--- src/rtl/text_line_renderer_pkg.sv ---
// Shared types for the text line renderer.
// The global font/screen defines are guarded so that the shared include can
// also define them without a clash. The package holds the field types and the
// length of the RENDER guard window.
`ifndef TEXT_LINE_GLOBAL_DEFINES
`define TEXT_LINE_GLOBAL_DEFINES
`define CHAR_BITES   8
`define X_BITES      9
`define Y_BITES      8
`define SQUARE_BITES 4
`define FONT_WIDTH   5
`define CHAR_SPACE   8'h20
`define CHAR_NUL     8'h00
`endif

package text_line_renderer_pkg;
    typedef logic [`CHAR_BITES-1:0]   char_t;
    typedef logic [`X_BITES-1:0]      x_t;
    typedef logic [`Y_BITES-1:0]      y_t;
    typedef logic [`SQUARE_BITES-1:0] sz_t;

    // RENDER ignores char_finished for this many cycles after entry, so a
    // stale finish flag from the previous glyph cannot end the new one.
    localparam int GUARD_CYCLES = 2;
endpackage

--- src/rtl/text_line_renderer_if.sv ---
// Bundle between the page layer, the text buffer, the character renderer and
// the line renderer.
//   slave  : the line renderer's view (takes start/geometry, drives buffer
//            address and glyph requests, reports busy/done).
//   master : the surrounding system's view (the reverse directions).
interface text_line_renderer_if #(
    parameter int ADDR_W = 5,
    parameter int LEN_W  = 6
);
    import text_line_renderer_pkg::*;

    logic              start;
    x_t                origin_x;
    y_t                origin_y;
    sz_t               size;
    logic [LEN_W-1:0]  length;
    logic [ADDR_W-1:0] buf_addr;
    char_t             buf_data;
    char_t             char_out;
    x_t                char_origin_x;
    y_t                char_origin_y;
    logic              char_enable;
    logic              char_finished;
    logic              busy;
    logic              done;

    modport slave (
        input  start, origin_x, origin_y, size, length, buf_data, char_finished,
        output buf_addr, char_out, char_origin_x, char_origin_y, char_enable,
               busy, done
    );

    modport master (
        output start, origin_x, origin_y, size, length, buf_data, char_finished,
        input  buf_addr, char_out, char_origin_x, char_origin_y, char_enable,
               busy, done
    );
endinterface

--- src/rtl/text_line_renderer_glyph_advance_calc.sv ---
// Combinational glyph pitch and clip test.
//   sz_i     : latched pixel scale
//   cur_x_i  : origin of the glyph under consideration
//   next_x_o : origin of the following glyph (cur_x + advance)
//   clip_o   : glyph would extend past SCREEN_WIDTH
module text_line_renderer_glyph_advance_calc
    import text_line_renderer_pkg::*;
#(
    parameter int CHAR_GAP     = 1,
    parameter int SCREEN_WIDTH = 320
) (
    input  sz_t  sz_i,
    input  x_t   cur_x_i,
    output x_t   next_x_o,
    output logic clip_o
);
    localparam x_t PITCH = x_t'(`FONT_WIDTH + CHAR_GAP);

    x_t               advance;
    logic [`X_BITES:0] sum;

    // Advance is truncated to the X width; the sum keeps one extra bit so a
    // wrap past the top of the X range still reads as off-screen.
    assign advance  = x_t'(sz_i) * PITCH;
    assign sum      = {1'b0, cur_x_i} + {1'b0, advance};
    assign clip_o   = sum > (`X_BITES+1)'(SCREEN_WIDTH);
    assign next_x_o = sum[`X_BITES-1:0];
endmodule

--- src/rtl/text_line_renderer.sv ---
// Text line renderer: walks a text buffer and issues one glyph request at a
// time to the character renderer.
//   clock, reset : system clock, synchronous active-high reset
//   bus (slave)  : start/origin/size/length from the page layer, buffer read
//                  port (1-cycle latency), glyph request/finish handshake,
//                  busy and a 1-cycle done pulse.
module text_line_renderer
    import text_line_renderer_pkg::*;
#(
    parameter int MAX_CHARS    = 32,
    parameter int ADDR_W       = 5,
    parameter int LEN_W        = 6,
    parameter int CHAR_GAP     = 1,
    parameter int SCREEN_WIDTH = 320
) (
    input  logic                clock,
    input  logic                reset,
    text_line_renderer_if.slave bus
);
    typedef enum logic [2:0] {
        S_IDLE, S_FETCH, S_WAIT, S_CHECK, S_RENDER, S_RELEASE, S_ADVANCE, S_FINISH
    } state_t;

    state_t            state_q, state_d;
    y_t                oy_q, oy_d;
    sz_t               sz_q, sz_d;
    logic [LEN_W-1:0]  len_q, len_d;
    logic [LEN_W-1:0]  idx_q, idx_d;
    x_t                cur_x_q, cur_x_d;
    logic [1:0]        guard_q, guard_d;
    logic [ADDR_W-1:0] buf_addr_q, buf_addr_d;
    char_t             char_out_q, char_out_d;
    x_t                cox_q, cox_d;
    y_t                coy_q, coy_d;
    logic              en_q, en_d;
    logic              busy_q, busy_d;
    logic              done_q, done_d;

    x_t               next_x;
    logic             clip;
    logic [LEN_W-1:0] len_sat;
    logic [LEN_W-1:0] idx_inc;

    text_line_renderer_glyph_advance_calc #(
        .CHAR_GAP    (CHAR_GAP),
        .SCREEN_WIDTH(SCREEN_WIDTH)
    ) u_advance (
        .sz_i    (sz_q),
        .cur_x_i (cur_x_q),
        .next_x_o(next_x),
        .clip_o  (clip)
    );

    assign len_sat = (bus.length > LEN_W'(MAX_CHARS)) ? LEN_W'(MAX_CHARS) : bus.length;
    assign idx_inc = idx_q + LEN_W'(1);

    always_comb begin
        state_d    = state_q;
        oy_d       = oy_q;
        sz_d       = sz_q;
        len_d      = len_q;
        idx_d      = idx_q;
        cur_x_d    = cur_x_q;
        guard_d    = guard_q;
        buf_addr_d = buf_addr_q;
        char_out_d = char_out_q;
        cox_d      = cox_q;
        coy_d      = coy_q;
        en_d       = en_q;
        done_d     = 1'b0;

        case (state_q)
            S_IDLE: begin
                if (bus.start) begin
                    oy_d    = bus.origin_y;
                    sz_d    = bus.size;
                    len_d   = len_sat;
                    cur_x_d = bus.origin_x;
                    idx_d   = '0;
                    state_d = (bus.length == '0) ? S_FINISH : S_FETCH;
                end
            end
            S_FETCH: begin
                buf_addr_d = idx_q[ADDR_W-1:0];
                state_d    = S_WAIT;
            end
            S_WAIT: state_d = S_CHECK;
            S_CHECK: begin
                // Terminator beats clipping, clipping beats the space skip.
                if (bus.buf_data == `CHAR_NUL || clip) begin
                    state_d = S_FINISH;
                end else if (bus.buf_data == `CHAR_SPACE) begin
                    state_d = S_ADVANCE;
                end else begin
                    char_out_d = bus.buf_data;
                    cox_d      = cur_x_q;
                    coy_d      = oy_q;
                    en_d       = 1'b1;
                    guard_d    = '0;
                    state_d    = S_RENDER;
                end
            end
            S_RENDER: begin
                if (guard_q < 2'(GUARD_CYCLES)) begin
                    guard_d = guard_q + 2'd1;
                end else if (bus.char_finished) begin
                    en_d    = 1'b0;
                    state_d = S_RELEASE;
                end
            end
            // One full low-enable cycle lets the responder drop its finish flag.
            S_RELEASE: state_d = S_ADVANCE;
            S_ADVANCE: begin
                cur_x_d = next_x;
                idx_d   = idx_inc;
                state_d = (idx_inc == len_q) ? S_FINISH : S_FETCH;
            end
            S_FINISH: begin
                done_d  = 1'b1;
                state_d = S_IDLE;
            end
            default: state_d = S_IDLE;
        endcase

        busy_d = (state_d != S_IDLE);
    end

    always_ff @(posedge clock) begin
        if (reset) begin
            state_q    <= S_IDLE;
            idx_q      <= '0;
            guard_q    <= '0;
            buf_addr_q <= '0;
            char_out_q <= '0;
            cox_q      <= '0;
            coy_q      <= '0;
            en_q       <= 1'b0;
            busy_q     <= 1'b0;
            done_q     <= 1'b0;
        end else begin
            state_q    <= state_d;
            idx_q      <= idx_d;
            guard_q    <= guard_d;
            buf_addr_q <= buf_addr_d;
            char_out_q <= char_out_d;
            cox_q      <= cox_d;
            coy_q      <= coy_d;
            en_q       <= en_d;
            busy_q     <= busy_d;
            done_q     <= done_d;
        end
    end

    // Line geometry is only consumed after a start reloads it.
    always_ff @(posedge clock) begin
        oy_q    <= oy_d;
        sz_q    <= sz_d;
        len_q   <= len_d;
        cur_x_q <= cur_x_d;
    end

    assign bus.buf_addr      = buf_addr_q;
    assign bus.char_out      = char_out_q;
    assign bus.char_origin_x = cox_q;
    assign bus.char_origin_y = coy_q;
    assign bus.char_enable   = en_q;
    assign bus.busy          = busy_q;
    assign bus.done          = done_q;
endmodule
--- src/flat_wrapper.sv ---
// flat-port wrapper written by rule: the top's interface ports become plain ports
module text_line_renderer_flat import text_line_renderer_pkg::*;
#(
    parameter int MAX_CHARS    = 32,
    parameter int ADDR_W       = 5,
    parameter int LEN_W        = 6,
    parameter int CHAR_GAP     = 1,
    parameter int SCREEN_WIDTH = 320
)
  (clock, reset, bus_start, bus_origin_x, bus_origin_y, bus_size, bus_length, bus_buf_data, bus_char_finished, bus_buf_addr, bus_char_out, bus_char_origin_x, bus_char_origin_y, bus_char_enable, bus_busy, bus_done);
  text_line_renderer_if #(.ADDR_W(ADDR_W), .LEN_W(LEN_W)) bus_i ();
  input  logic clock;
  input  logic reset;
  input wire logic [$bits(bus_i.start)-1:0] bus_start;
  input wire logic [$bits(bus_i.origin_x)-1:0] bus_origin_x;
  input wire logic [$bits(bus_i.origin_y)-1:0] bus_origin_y;
  input wire logic [$bits(bus_i.size)-1:0] bus_size;
  input wire logic [$bits(bus_i.length)-1:0] bus_length;
  input wire logic [$bits(bus_i.buf_data)-1:0] bus_buf_data;
  input wire logic [$bits(bus_i.char_finished)-1:0] bus_char_finished;
  output wire logic [$bits(bus_i.buf_addr)-1:0] bus_buf_addr;
  output wire logic [$bits(bus_i.char_out)-1:0] bus_char_out;
  output wire logic [$bits(bus_i.char_origin_x)-1:0] bus_char_origin_x;
  output wire logic [$bits(bus_i.char_origin_y)-1:0] bus_char_origin_y;
  output wire logic [$bits(bus_i.char_enable)-1:0] bus_char_enable;
  output wire logic [$bits(bus_i.busy)-1:0] bus_busy;
  output wire logic [$bits(bus_i.done)-1:0] bus_done;
  assign bus_i.start = bus_start;
  assign bus_i.origin_x = bus_origin_x;
  assign bus_i.origin_y = bus_origin_y;
  assign bus_i.size = bus_size;
  assign bus_i.length = bus_length;
  assign bus_i.buf_data = bus_buf_data;
  assign bus_i.char_finished = bus_char_finished;
  assign bus_buf_addr = bus_i.buf_addr;
  assign bus_char_out = bus_i.char_out;
  assign bus_char_origin_x = bus_i.char_origin_x;
  assign bus_char_origin_y = bus_i.char_origin_y;
  assign bus_char_enable = bus_i.char_enable;
  assign bus_busy = bus_i.busy;
  assign bus_done = bus_i.done;
  text_line_renderer #(.MAX_CHARS(MAX_CHARS), .ADDR_W(ADDR_W), .LEN_W(LEN_W), .CHAR_GAP(CHAR_GAP), .SCREEN_WIDTH(SCREEN_WIDTH)) u_core (.clock(clock), .reset(reset), .bus(bus_i));
endmodule
--- config.mk ---
export PLATFORM = ihp-sg13g2
export DESIGN_NAME = text_line_renderer_flat
export DESIGN_NICKNAME = d
export VERILOG_FILES = /design/src/rtl/text_line_renderer_pkg.sv /design/src/rtl/text_line_renderer_if.sv /design/src/rtl/text_line_renderer_glyph_advance_calc.sv /design/src/rtl/text_line_renderer.sv /design/src/flat_wrapper.sv
export SDC_FILE = /design/constraint.sdc
export NUM_CORES = 1
export LEC_CHECK = 0
export BUFFER_PORTS_ARGS = -buffer_cell sg13g2_buf_4
export CAP_MARGIN = 20
export CORE_MARGIN = 20
export CORE_UTILIZATION = 35
export DETAILED_ROUTE_END_ITERATION = 6
export SYNTH_ARGS = -nofsm -noshare
export SYNTH_HDL_FRONTEND = slang
export SYNTH_SLANG_ARGS = --single-unit
--- constraint.sdc ---
create_clock -name clock -period 1.65 [get_ports clock]
set_input_delay 0.0825 -clock clock [delete_from_list [all_inputs] [get_ports clock]]
set_output_delay 0.0825 -clock clock [all_outputs]
set_load 0.01 [all_outputs]
==> flow_metrics.py, run 1 <==
metrics = {
    "run_status": {
        "outcome": "finished, violations left",
        "violations": "max-fanout violations, negative setup slack",
    },
    "min_path": {
        "hold_path.class": "in2reg",
    },
    "timing": {
        "timing.final.crit_share_pct": 108,
        "setup_violations": 31,
        "final_hold_viol_count": 0,
        "fin_ws_ns": -0.137,
        "drv_slew": 0,
        "rsz0062_at_grt": "yes",
        "fin_crit_ns": 1.79,
        "fmax_ghz": 0.560,
        "worst_clock_skew_ns": 0.0281,
        "drv_fanout": 1,
        "slew_headroom_pct": 84.5,
        "tightest_slew_ns": 0.389,
    },
    "die": {
        "die-height_um": 189,
        "dieArea_mm2": 0.0357,
        "num_rows": 38,
        "core_area_mm2": 0.0214,
        "die_width_um": 189,
        "start_util_pct": 36.4,
        "tap_cells": 0,
        "pin_count": 72,
    },
    "clock_network": {
        "clock-sinks": 71,
        "clkLatencyLatePin_ns": 0.31,
        "clk_path_buf_depth": 2,
        "clockRootBuffer": "buf_8",
        "cts_buffers": 17,
        "cts_max_level": 4,
        "cts_tree": "built",
        "cts.clk_slew.worst_paths_ns": 0.03,
    },
    "drt": {
        "drc": 0,
        "wl_per_cell_um": 21.9,
        "drt-pass1-iter-count": 4,
        "vias": 3806,
        "drtAntennaViolNets": 0,
        "drt-total-wl_um": 15600,
        "drt_iter0_drc": 137,
        "routed_via_density": 5.35,
    },
    "power_and_ir_drop": {
        "ir_drop_mv": 9.12,
        "p_total_mw": 7.95,
        "power_leakage_nw": 743,
        "power_density_mw_per_mm2": 731,
    },
    "place": {
        "port_buffers": 71,
        "hpwl_um": 11900,
        "placed_area_mm2": 0.00937,
        "place_congestion": 0.528,
    },
    "synth": {
        "syn_avg_cell_area_um2": 16.8,
        "netlist_area_mm2": 0.00778,
        "ys_seq_elements": 71,
        "ys.warnings.count": 1,
        "seq_area_frac_synth_pct": 44.7,
        "ys_types": 38,
        "syn_inst": 463,
    },
    "setup_path": {
        "path_class": "reg2reg",
        "worst_ep_required_time_ns": 1.83,
        "startpoint_type": "flip-flop",
        "crit_arrival_ns": 1.97,
        "slowest_stage": "or4_1",
        "path_cells": "buf_1 -> nand2b_2 -> buf_1 -> a22oi_1 -> or4_1 -> o21ai_1 -> nand3_1 -> and4_2 -> nor4_2 -> buf_8 -> buf_8 -> mux2_1",
        "slowest_delay_ns": 0.26,
        "critPathMaxFanout": 6,
        "worstSetupEndpointType": "flip-flop",
    },
    "layout": {
        "regArea_mm2": 0.00349,
        "areaGrowthSynthToFinish_pct": 40.0,
        "num_antenna_cells": 0,
        "drive_gt1_share_pct": 18.4,
        "fin_area_mm2": 0.0109,
        "final_cell_mix": "buf_1 (71), buf_4 (71), tiehi (71)",
        "multi_input_area_mm2": 0.00363,
        "n_fill_cell": 1196,
        "fin_nets": 738,
    },
    "grt": {
        "grt_pass1_wl_um": 24800,
        "grt_max_degree": 17,
        "grt_antenna_before_repair": 0,
        "track_usage_pct": 6.02,
        "grt_pass1_vias": 3939,
        "overflow": 0,
    },
    "run": {
        "max_cap_violations": 0,
    },
}
## flip-flops by register name, indices dropped and copies added, names as in the netlist
name / flops
u_core.bus.char_out: 8
u_core.bus.char_origin_y: 8
u_core.idx_q: 6
u_core.oy_q: 8
u_core.state_q: 3
u_core.bus.char_origin_x: 9
u_core.bus.char_enable: 1
u_core.bus.buf_addr: 5
u_core.bus.done: 1
u_core.cur_x_q: 9
u_core.guard_q: 2
u_core.sz_q: 4
u_core.len_q: 6
u_core.bus.busy: 1
## worst max-delay path, delay by kind of cell (launching register included)
kind / cells / cell delay, ns
mux: 1 / 0.16
simple gates: 5 / 0.74
compound gates: 2 / 0.21
buf+inv: 4 / 0.36
flops: 1 / 0.20
## per-stage QoR
stage / std cells / hold slack [ns] / util (%) / setup WS [ns] / TNS [ns]
floorplan: 533 / 0.178 / - / -0.111 / -2.21
global placement: 635 / 0.246 / 43.8 / -0.0735 / -1.63
detailed placement: 635 / 0.249 / 43.8 / -0.137 / -3.25
CTS: 703 / 0.00142 / 50.2 / -0.125 / -2.85
global route: 712 / 0.00514 / 50.9 / -0.285 / -7.66
finish: 712 / 0.0157 / 50.9 / -0.137 / -3.14
## per-layer routing
metal   vias to the layer above  wire length (um)  track usage [%]  part of all wire, %
Metal1                     2057                 -                -                    -
Metal3                       63              7310             10.3                   47
Metal4                        2               271                0                  1.7
Metal2                     1684              7970             14.2                   51
Metal5                        -                 8                0                0.051
## what timing repair did
action,4_1_cts,5_1_grt
pin swaps,13,13
endpoints found under the hold margin,25,7
setup endpoints to repair,30,34
setup buffers,11,4
hold buffers,25,7
gates resized for setup,8,11
## synthesized netlist by cell type (all sizes together)
master	number	share of area (%)
xnor2	8	1.5
a21oi	27	3.1
or4	6	1.2
and4	5	0.98
tiehi	1	0.093
and2	5	0.58
nand3b	5	0.82
nand4	10	1.4
a22oi	7	0.98
nand2b	21	2.6
a21o	10	1.6
o21ai	31	3.6
or2	2	0.23
inv	17	1.2
a221oi	7	1.3
nand3	12	1.4
mux2	41	9.6
buf	42	7.7
or3	1	0.16
nor3	10	1.3
nand2	35	3.3
nor4	6	1.3
nor2	28	2.6
xor2	3	0.56
and3	3	0.49
dfrbpq	71	45
nor2b	49	5.7
## kinds of logic after synthesis
group | count (synthesis) | synth area share (%)
other cells | 1 | 0.0933
simple gates | 198 | 23.9
mux | 41 | 9.59
buf+inv | 59 | 8.93
compound gates | 82 | 10.7
xor+xnor | 11 | 2.05
flops | 71 | 44.7
## final cells by class
class / count / area share, %
multi-input cells: 332 / 33.3
flip-flops and latches: 71 / 32.0
repair buffers: 189 / 21.4
clock buffers: 23 / 7.28
tie cells: 71 / 4.73
inverters: 17 / 0.867
clock inverters: 9 / 0.450
## power by group
part | total, mW | switching [mW] | internal [mW]
Sequential | 3.11 | 0.222 | 2.89
Clock | 2.13 | 0.625 | 1.51
Combinational | 2.71 | 1.31 | 1.40
Total | 7.95 | 2.16 | 5.79
## worst paths after layout
path / cells past startpoint / slack (ns) / endpoint / from
setup / recovery: 12 / -0.14 / u_core.bus.char_out[4]$_SDFFE_PP0P_ / u_core.sz_q[0]$_DFFE_PP_
hold / removal: 2 / 0.02 / u_core.len_q[5]$_SDFFCE_PN1P_ / bus_length[5]
setup reg to reg: 12 / -0.14 / u_core.bus.char_out[4]$_SDFFE_PP0P_ / u_core.sz_q[0]$_DFFE_PP_
hold reg to reg: 2 / 0.30 / u_core.len_q[1]$_SDFFCE_PN0P_ / u_core.len_q[1]$_SDFFCE_PN0P_
(Power assumes the default switching activity.)
==> run 2, diff against run 1 <==
--- a/config.mk
+++ b/config.mk
@@ -7,7 +7,8 @@
 export LEC_CHECK = 0
 export BUFFER_PORTS_ARGS = -buffer_cell sg13g2_buf_4
 export CAP_MARGIN = 20
-export CORE_MARGIN = 20
+export CORE_ASPECT_RATIO = 2
+export CORE_MARGIN = 17
 export CORE_UTILIZATION = 35
 export DETAILED_ROUTE_END_ITERATION = 6
 export SYNTH_ARGS = -nofsm -noshare
==> flow_metrics.py, run 2 (synthesized netlist as in run 1, its figures left out) <==
metrics = {
    "run_status": {
        "outcome": "finished, violations left",
        "violations": "max-fanout violations, negative setup slack",
    },
    "clock_network": {
        "cts_tree": "built",
        "cts_buffers": 17,
        "clkLatencyLatePin_ns": 0.30,
        "cts.clk_slew.worst_paths_ns": 0.03,
        "clockRootBuffer": "buf_8",
        "clk_path_buf_depth": 2,
        "cts_max_level": 4,
        "clock-sinks": 71,
    },
    "grt": {
        "overflow": 0,
        "grt_antenna_before_repair": 0,
        "grt_max_degree": 17,
        "grt_pass1_vias": 3782,
        "track_usage_pct": 6.72,
        "grt_pass1_wl_um": 25700,
    },
    "die": {
        "core_area_mm2": 0.0219,
        "pin_count": 72,
        "die-height_um": 245,
        "start_util_pct": 35.6,
        "die_width_um": 139,
        "num_rows": 55,
        "tap_cells": 0,
        "dieArea_mm2": 0.0341,
    },
    "place": {
        "port_buffers": 71,
        "hpwl_um": 12900,
        "place_congestion": 0.512,
    },
    "timing": {
        "fmax_ghz": 0.527,
        "worst_clock_skew_ns": 0.00810,
        "setup_violations": 31,
        "drv_slew": 0,
        "slew_headroom_pct": 83.6,
        "drv_fanout": 1,
        "fin_setup_tns_ns": -6.52,
        "final_hold_viol_count": 0,
        "fin_ws_ns": -0.248,
        "tightest_slew_ns": 0.412,
        "timing.final.crit_share_pct": 115,
        "rsz0062_at_grt": "yes",
        "fin_crit_ns": 1.90,
    },
    "run": {
        "max_cap_violations": 0,
    },
    "power_and_ir_drop": {
        "power_leakage_nw": 764,
        "power_density_mw_per_mm2": 736,
        "ir_drop_mv": 18.9,
        "p_total_mw": 8.07,
    },
    "drt": {
        "wl_metal2_um": 9320,
        "routed_via_density": 5.49,
        "vias": 3942,
        "wl_per_cell_um": 23.0,
        "drtAntennaViolNets": 0,
        "drt_iter0_drc": 219,
        "dr_wl_metal3_um": 6280,
        "wl_metal4_um": 939,
        "drt-pass1-iter-count": 4,
        "drt-total-wl_um": 16500,
        "drc": 0,
    },
    "setup_path": {
        "critPathMaxFanout": 7,
        "crit_arrival_ns": 2.08,
        "rr_worst_depth": 13,
        "path_class": "reg2reg",
        "worstSetupEndpointType": "flip-flop",
        "startpoint_type": "flip-flop",
        "r2r-start": "u_core.sz_q[2]$_DFFE_PP_",
        "reg2reg_to": "u_core.bus.char_out[4]$_SDFFE_PP0P_",
        "reg2reg_slack_ns": -0.25,
        "worst_ep_required_time_ns": 1.83,
    },
    "layout": {
        "layout_commonest_cell": "buf_1",
        "fin_nets": 744,
        "drive_gt1_share_pct": 19.2,
        "n_fill_cell": 1257,
        "num_antenna_cells": 0,
        "final_cell_mix": "buf_1 (73), buf_4 (72), tiehi (71)",
        "areaGrowthSynthToFinish_pct": 41.1,
    },
    "min_path": {
        "min_path_cells": 2,
        "hold_path.class": "in2reg",
        "hp-start": "bus_length[5]",
        "min_to": "u_core.len_q[5]$_SDFFCE_PN1P_",
    },
}
[run 2: changes by cell type in the layout (fill, tap and decap cells not counted), sizes merged]
cell         previous run  this run
buf                   180       191
dlygate4sd3            32        27
[run 2: final cells by class]
class | count | area, um^2 | area share [%]
Clock buffer | 23 | 793 | 7.23
Tie cell | 71 | 515 | 4.70
Clock inverter | 9 | 49.0 | 0.446
Timing Repair Buffer | 195 | 2420 | 22.0
Multi-Input combinational cell | 332 | 3620 | 33.0
Sequential cell | 71 | 3490 | 31.8
Inverter | 17 | 94.3 | 0.860
[run 2: metal layers]
metal	global-route usage (%)	part of all wire, %	up-vias
Metal1	-	-	2076
Metal2	19.0	56	1718
Metal3	8.84	38	148
Metal4	0.145	5.7	0
Metal5	0	0	-
[run 2: metrics by stage]
stage	hold WS (ns)	std cells	utilization [%]	setup slack [ns]	area, um^2
floorplan	0.178	533	-	-0.111	8290
global placement	0.253	642	42.9	-0.185	9380
detailed placement	0.251	642	42.9	-0.251	9380
CTS	0.00574	711	49.8	-0.184	10900
global route	0.00683	718	50.2	-0.372	11000
finish	0.0126	718	50.2	-0.248	11000
[run 2: critical path: stages, from the launching register on]
cell,delay (ns)
dfrbpq_2,0.22
buf_8,0.09
buf_1,0.07
nand3b_1,0.10
o21ai_1,0.06
buf_2,0.13
xnor2_1,0.14
nand4_1,0.14
and4_1,0.14
and4_2,0.12
nor4_2,0.18
buf_8,0.15
buf_16,0.08
mux2_1,0.15
[run 2: how the worst max path moves through the flow]
stage	startpoint	slack, ns	to	cells after the start
after floorplan	u_core.sz_q[1]$_DFFE_PP_	-0.11	u_core.bus.char_origin_x[1]$_SDFFE_PP0P_	13
after global routing	u_core.sz_q[2]$_DFFE_PP_	-0.37	u_core.bus.char_origin_x[0]$_SDFFE_PP0P_	14
after detailed placement	u_core.sz_q[0]$_DFFE_PP_	-0.25	u_core.bus.char_origin_y[1]$_SDFFE_PP0P_	10
final	u_core.sz_q[2]$_DFFE_PP_	-0.25	u_core.bus.char_out[4]$_SDFFE_PP0P_	13
after global placement	u_core.sz_q[0]$_DFFE_PP_	-0.19	u_core.bus.char_out[0]$_SDFFE_PP0P_	10
after CTS	u_core.sz_q[2]$_DFFE_PP_	-0.18	u_core.bus.char_origin_y[1]$_SDFFE_PP0P_	11
[run 2: what timing repair did]
action / in CTS / in global routing
gates resized for setup: 14 / 12
endpoints found under the hold margin: 31 / 0
pin swaps: 17 / 12
hold buffers: 27 / 0
setup buffers: 10 / 9
setup endpoints to repair: 32 / 34
[run 2: where the power goes]
part	internal [mW]	switching, mW	total, mW
registers	2.89	0.237	3.12
logic	1.43	1.38	2.81
clock network	1.51	0.630	2.14
==> run 3, diff against run 2 <==
--- a/config.mk
+++ b/config.mk
@@ -9,8 +9,9 @@
 export CAP_MARGIN = 20
 export CORE_ASPECT_RATIO = 2
 export CORE_MARGIN = 17
-export CORE_UTILIZATION = 35
+export CORE_UTILIZATION = 52
 export DETAILED_ROUTE_END_ITERATION = 6
+export PLACE_DENSITY = 0.78
 export SYNTH_ARGS = -nofsm -noshare
 export SYNTH_HDL_FRONTEND = slang
 export SYNTH_SLANG_ARGS = --single-unit
==> flow_metrics.py, run 3 (synthesized netlist as in run 1, its figures left out) <==
metrics = {
    "die": {
        "die_width_um": 120,
        "core_area_mm2": 0.0146,
        "start_util_pct": 53.2,
        "tap_cells": 0,
        "pin_count": 72,
        "num_rows": 45,
        "die-height_um": 207,
        "dieArea_mm2": 0.0249,
    },
    "drt": {
        "dr_wl_metal3_um": 5630,
        "drt-pass1-iter-count": 4,
        "wl_per_cell_um": 22.9,
        "routed_via_density": 5.49,
        "drt_iter0_drc": 253,
        "drtAntennaViolNets": 0,
        "drc": 0,
        "wl_metal4_um": 1020,
        "vias": 3880,
        "wl_metal2_um": 9570,
        "drt-total-wl_um": 16200,
    },
    "setup_path": {
        "crit_arrival_ns": 2.04,
        "worstSetupEndpointType": "flip-flop",
        "critPathMaxFanout": 8,
        "startpoint_type": "flip-flop",
        "rr_worst_depth": 11,
        "worst_ep_required_time_ns": 1.83,
        "path_class": "reg2reg",
    },
    "clock_network": {
        "clkLatencyLatePin_ns": 0.29,
        "cts_buffers": 17,
        "cts_max_level": 4,
        "cts_tree": "built",
        "clockRootBuffer": "buf_8",
        "clk_path_buf_depth": 2,
        "clock-sinks": 71,
        "cts.clk_slew.worst_paths_ns": 0.03,
    },
    "timing": {
        "worst_clock_skew_ns": 0.00404,
        "tightest_slew_ns": 0.430,
        "fmax_ghz": 0.538,
        "fin_ws_ns": -0.210,
        "final_hold_viol_count": 0,
        "fin_crit_ns": 1.86,
        "drv_slew": 0,
        "timing.final.crit_share_pct": 113,
        "rsz0062_at_grt": "yes",
        "setup_violations": 31,
        "holdWs_ns": 0.0183,
        "slew_headroom_pct": 82.9,
        "drv_fanout": 1,
    },
    "grt": {
        "overflow": 0,
        "grt_pass1_wl_um": 25900,
        "grt_max_degree": 17,
        "grt_antenna_before_repair": 0,
        "grt_pass1_vias": 3877,
        "track_usage_pct": 9.37,
    },
    "layout": {
        "num_antenna_cells": 0,
        "fin_nets": 739,
        "areaGrowthSynthToFinish_pct": 37.9,
        "multi_input_area_mm2": 0.00362,
        "n_fill_cell": 656,
        "fin_cells": 707,
        "final_cell_mix": "buf_4 (71), tiehi (71), buf_1 (69)",
        "regArea_mm2": 0.00348,
        "drive_gt1_share_pct": 18.5,
    },
    "power_and_ir_drop": {
        "ir_drop_mv": 15.3,
        "power_leakage_nw": 331,
        "power_density_mw_per_mm2": 740,
    },
    "min_path": {
        "min_path_cells": 3,
        "hold_path.class": "in2reg",
    },
    "place": {
        "hpwl_um": 12500,
        "port_buffers": 71,
        "dp.cells": 641,
        "place_congestion": 0.486,
    },
    "run": {
        "max_cap_violations": 0,
    },
    "run_status": {
        "outcome": "finished, violations left",
        "violations": "max-fanout violations, negative setup slack",
    },
}
-- run 3: cell types whose count changed in the layout (fill, tap and decap cells not counted), sizes merged --
| cell | before | now |
|---|---|---|
| buf | 191 | 181 |
| dlygate4sd3 | 27 | 26 |
-- run 3: power breakdown --
group	switching [mW]	total (mW)	internal [mW]
logic	1.36	2.74	1.37
registers	0.242	3.13	2.89
clock network	0.606	2.07	1.46
-- run 3: metrics by stage --
stage	instance area (um^2)	utilization [%]	setup TNS [ns]	power, mW	setup slack (ns)
after floorplan	8290	-	-2.21	5.16	-0.111
after global placement	9340	63.9	-4.47	5.47	-0.192
after detailed placement	9340	63.9	-6.63	5.57	-0.274
after CTS	10700	73.1	-4.12	7.82	-0.169
after global routing	10700	73.4	-8.69	8.32	-0.309
final	10700	73.4	-5.31	7.93	-0.210
-- run 3: routing by layer --
metal / global-route usage (%) / part of all wire [%] / up-vias
Metal1: - / - / 2060
Metal2: 27.3 / 59 / 1681
Metal3: 11.5 / 35 / 139
Metal4: 0.463 / 6.3 / 0
Metal5: 0 / 0 / -
-- run 3: critical path, cell delays in order, from the launching register on --
cell,delay (ns)
dfrbpq_2,0.21
buf_2,0.09
nand3b_1,0.19
a21o_1,0.20
a21oi_1,0.11
nand4_1,0.13
and4_1,0.14
and4_2,0.12
nor4_2,0.15
buf_2,0.14
buf_8,0.10
mux2_1,0.16
-- run 3: what timing repair did --
item	4_1_cts	5_1_grt
setup buffers	12	3
pin swaps	20	5
hold endpoints to repair	26	0
gates resized for setup	9	7
hold buffers	26	0
setup endpoints to repair	32	34
-- run 3: layout make-up --
class / instances / area share, %
multi-input cells: 332 / 33.7
flip-flops and latches: 71 / 32.5
repair buffers: 190 / 20.7
clock buffers: 17 / 6.99
tie cells: 71 / 4.80
inverters: 17 / 0.880
clock inverters: 9 / 0.457
-- run 3: worst paths after layout --
check,end,startpoint,slack [ns]
worst max-delay path,u_core.bus.char_origin_x[4]$_SDFFE_PP0P_,u_core.sz_q[2]$_DFFE_PP_,-0.21
worst min register to register,u_core.len_q[1]$_SDFFCE_PN0P_,u_core.len_q[1]$_SDFFCE_PN0P_,0.30
worst min-delay path,u_core.cur_x_q[7]$_DFFE_PP_,bus_origin_x[7],0.02
worst max register to register,u_core.bus.char_origin_x[4]$_SDFFE_PP0P_,u_core.sz_q[2]$_DFFE_PP_,-0.21
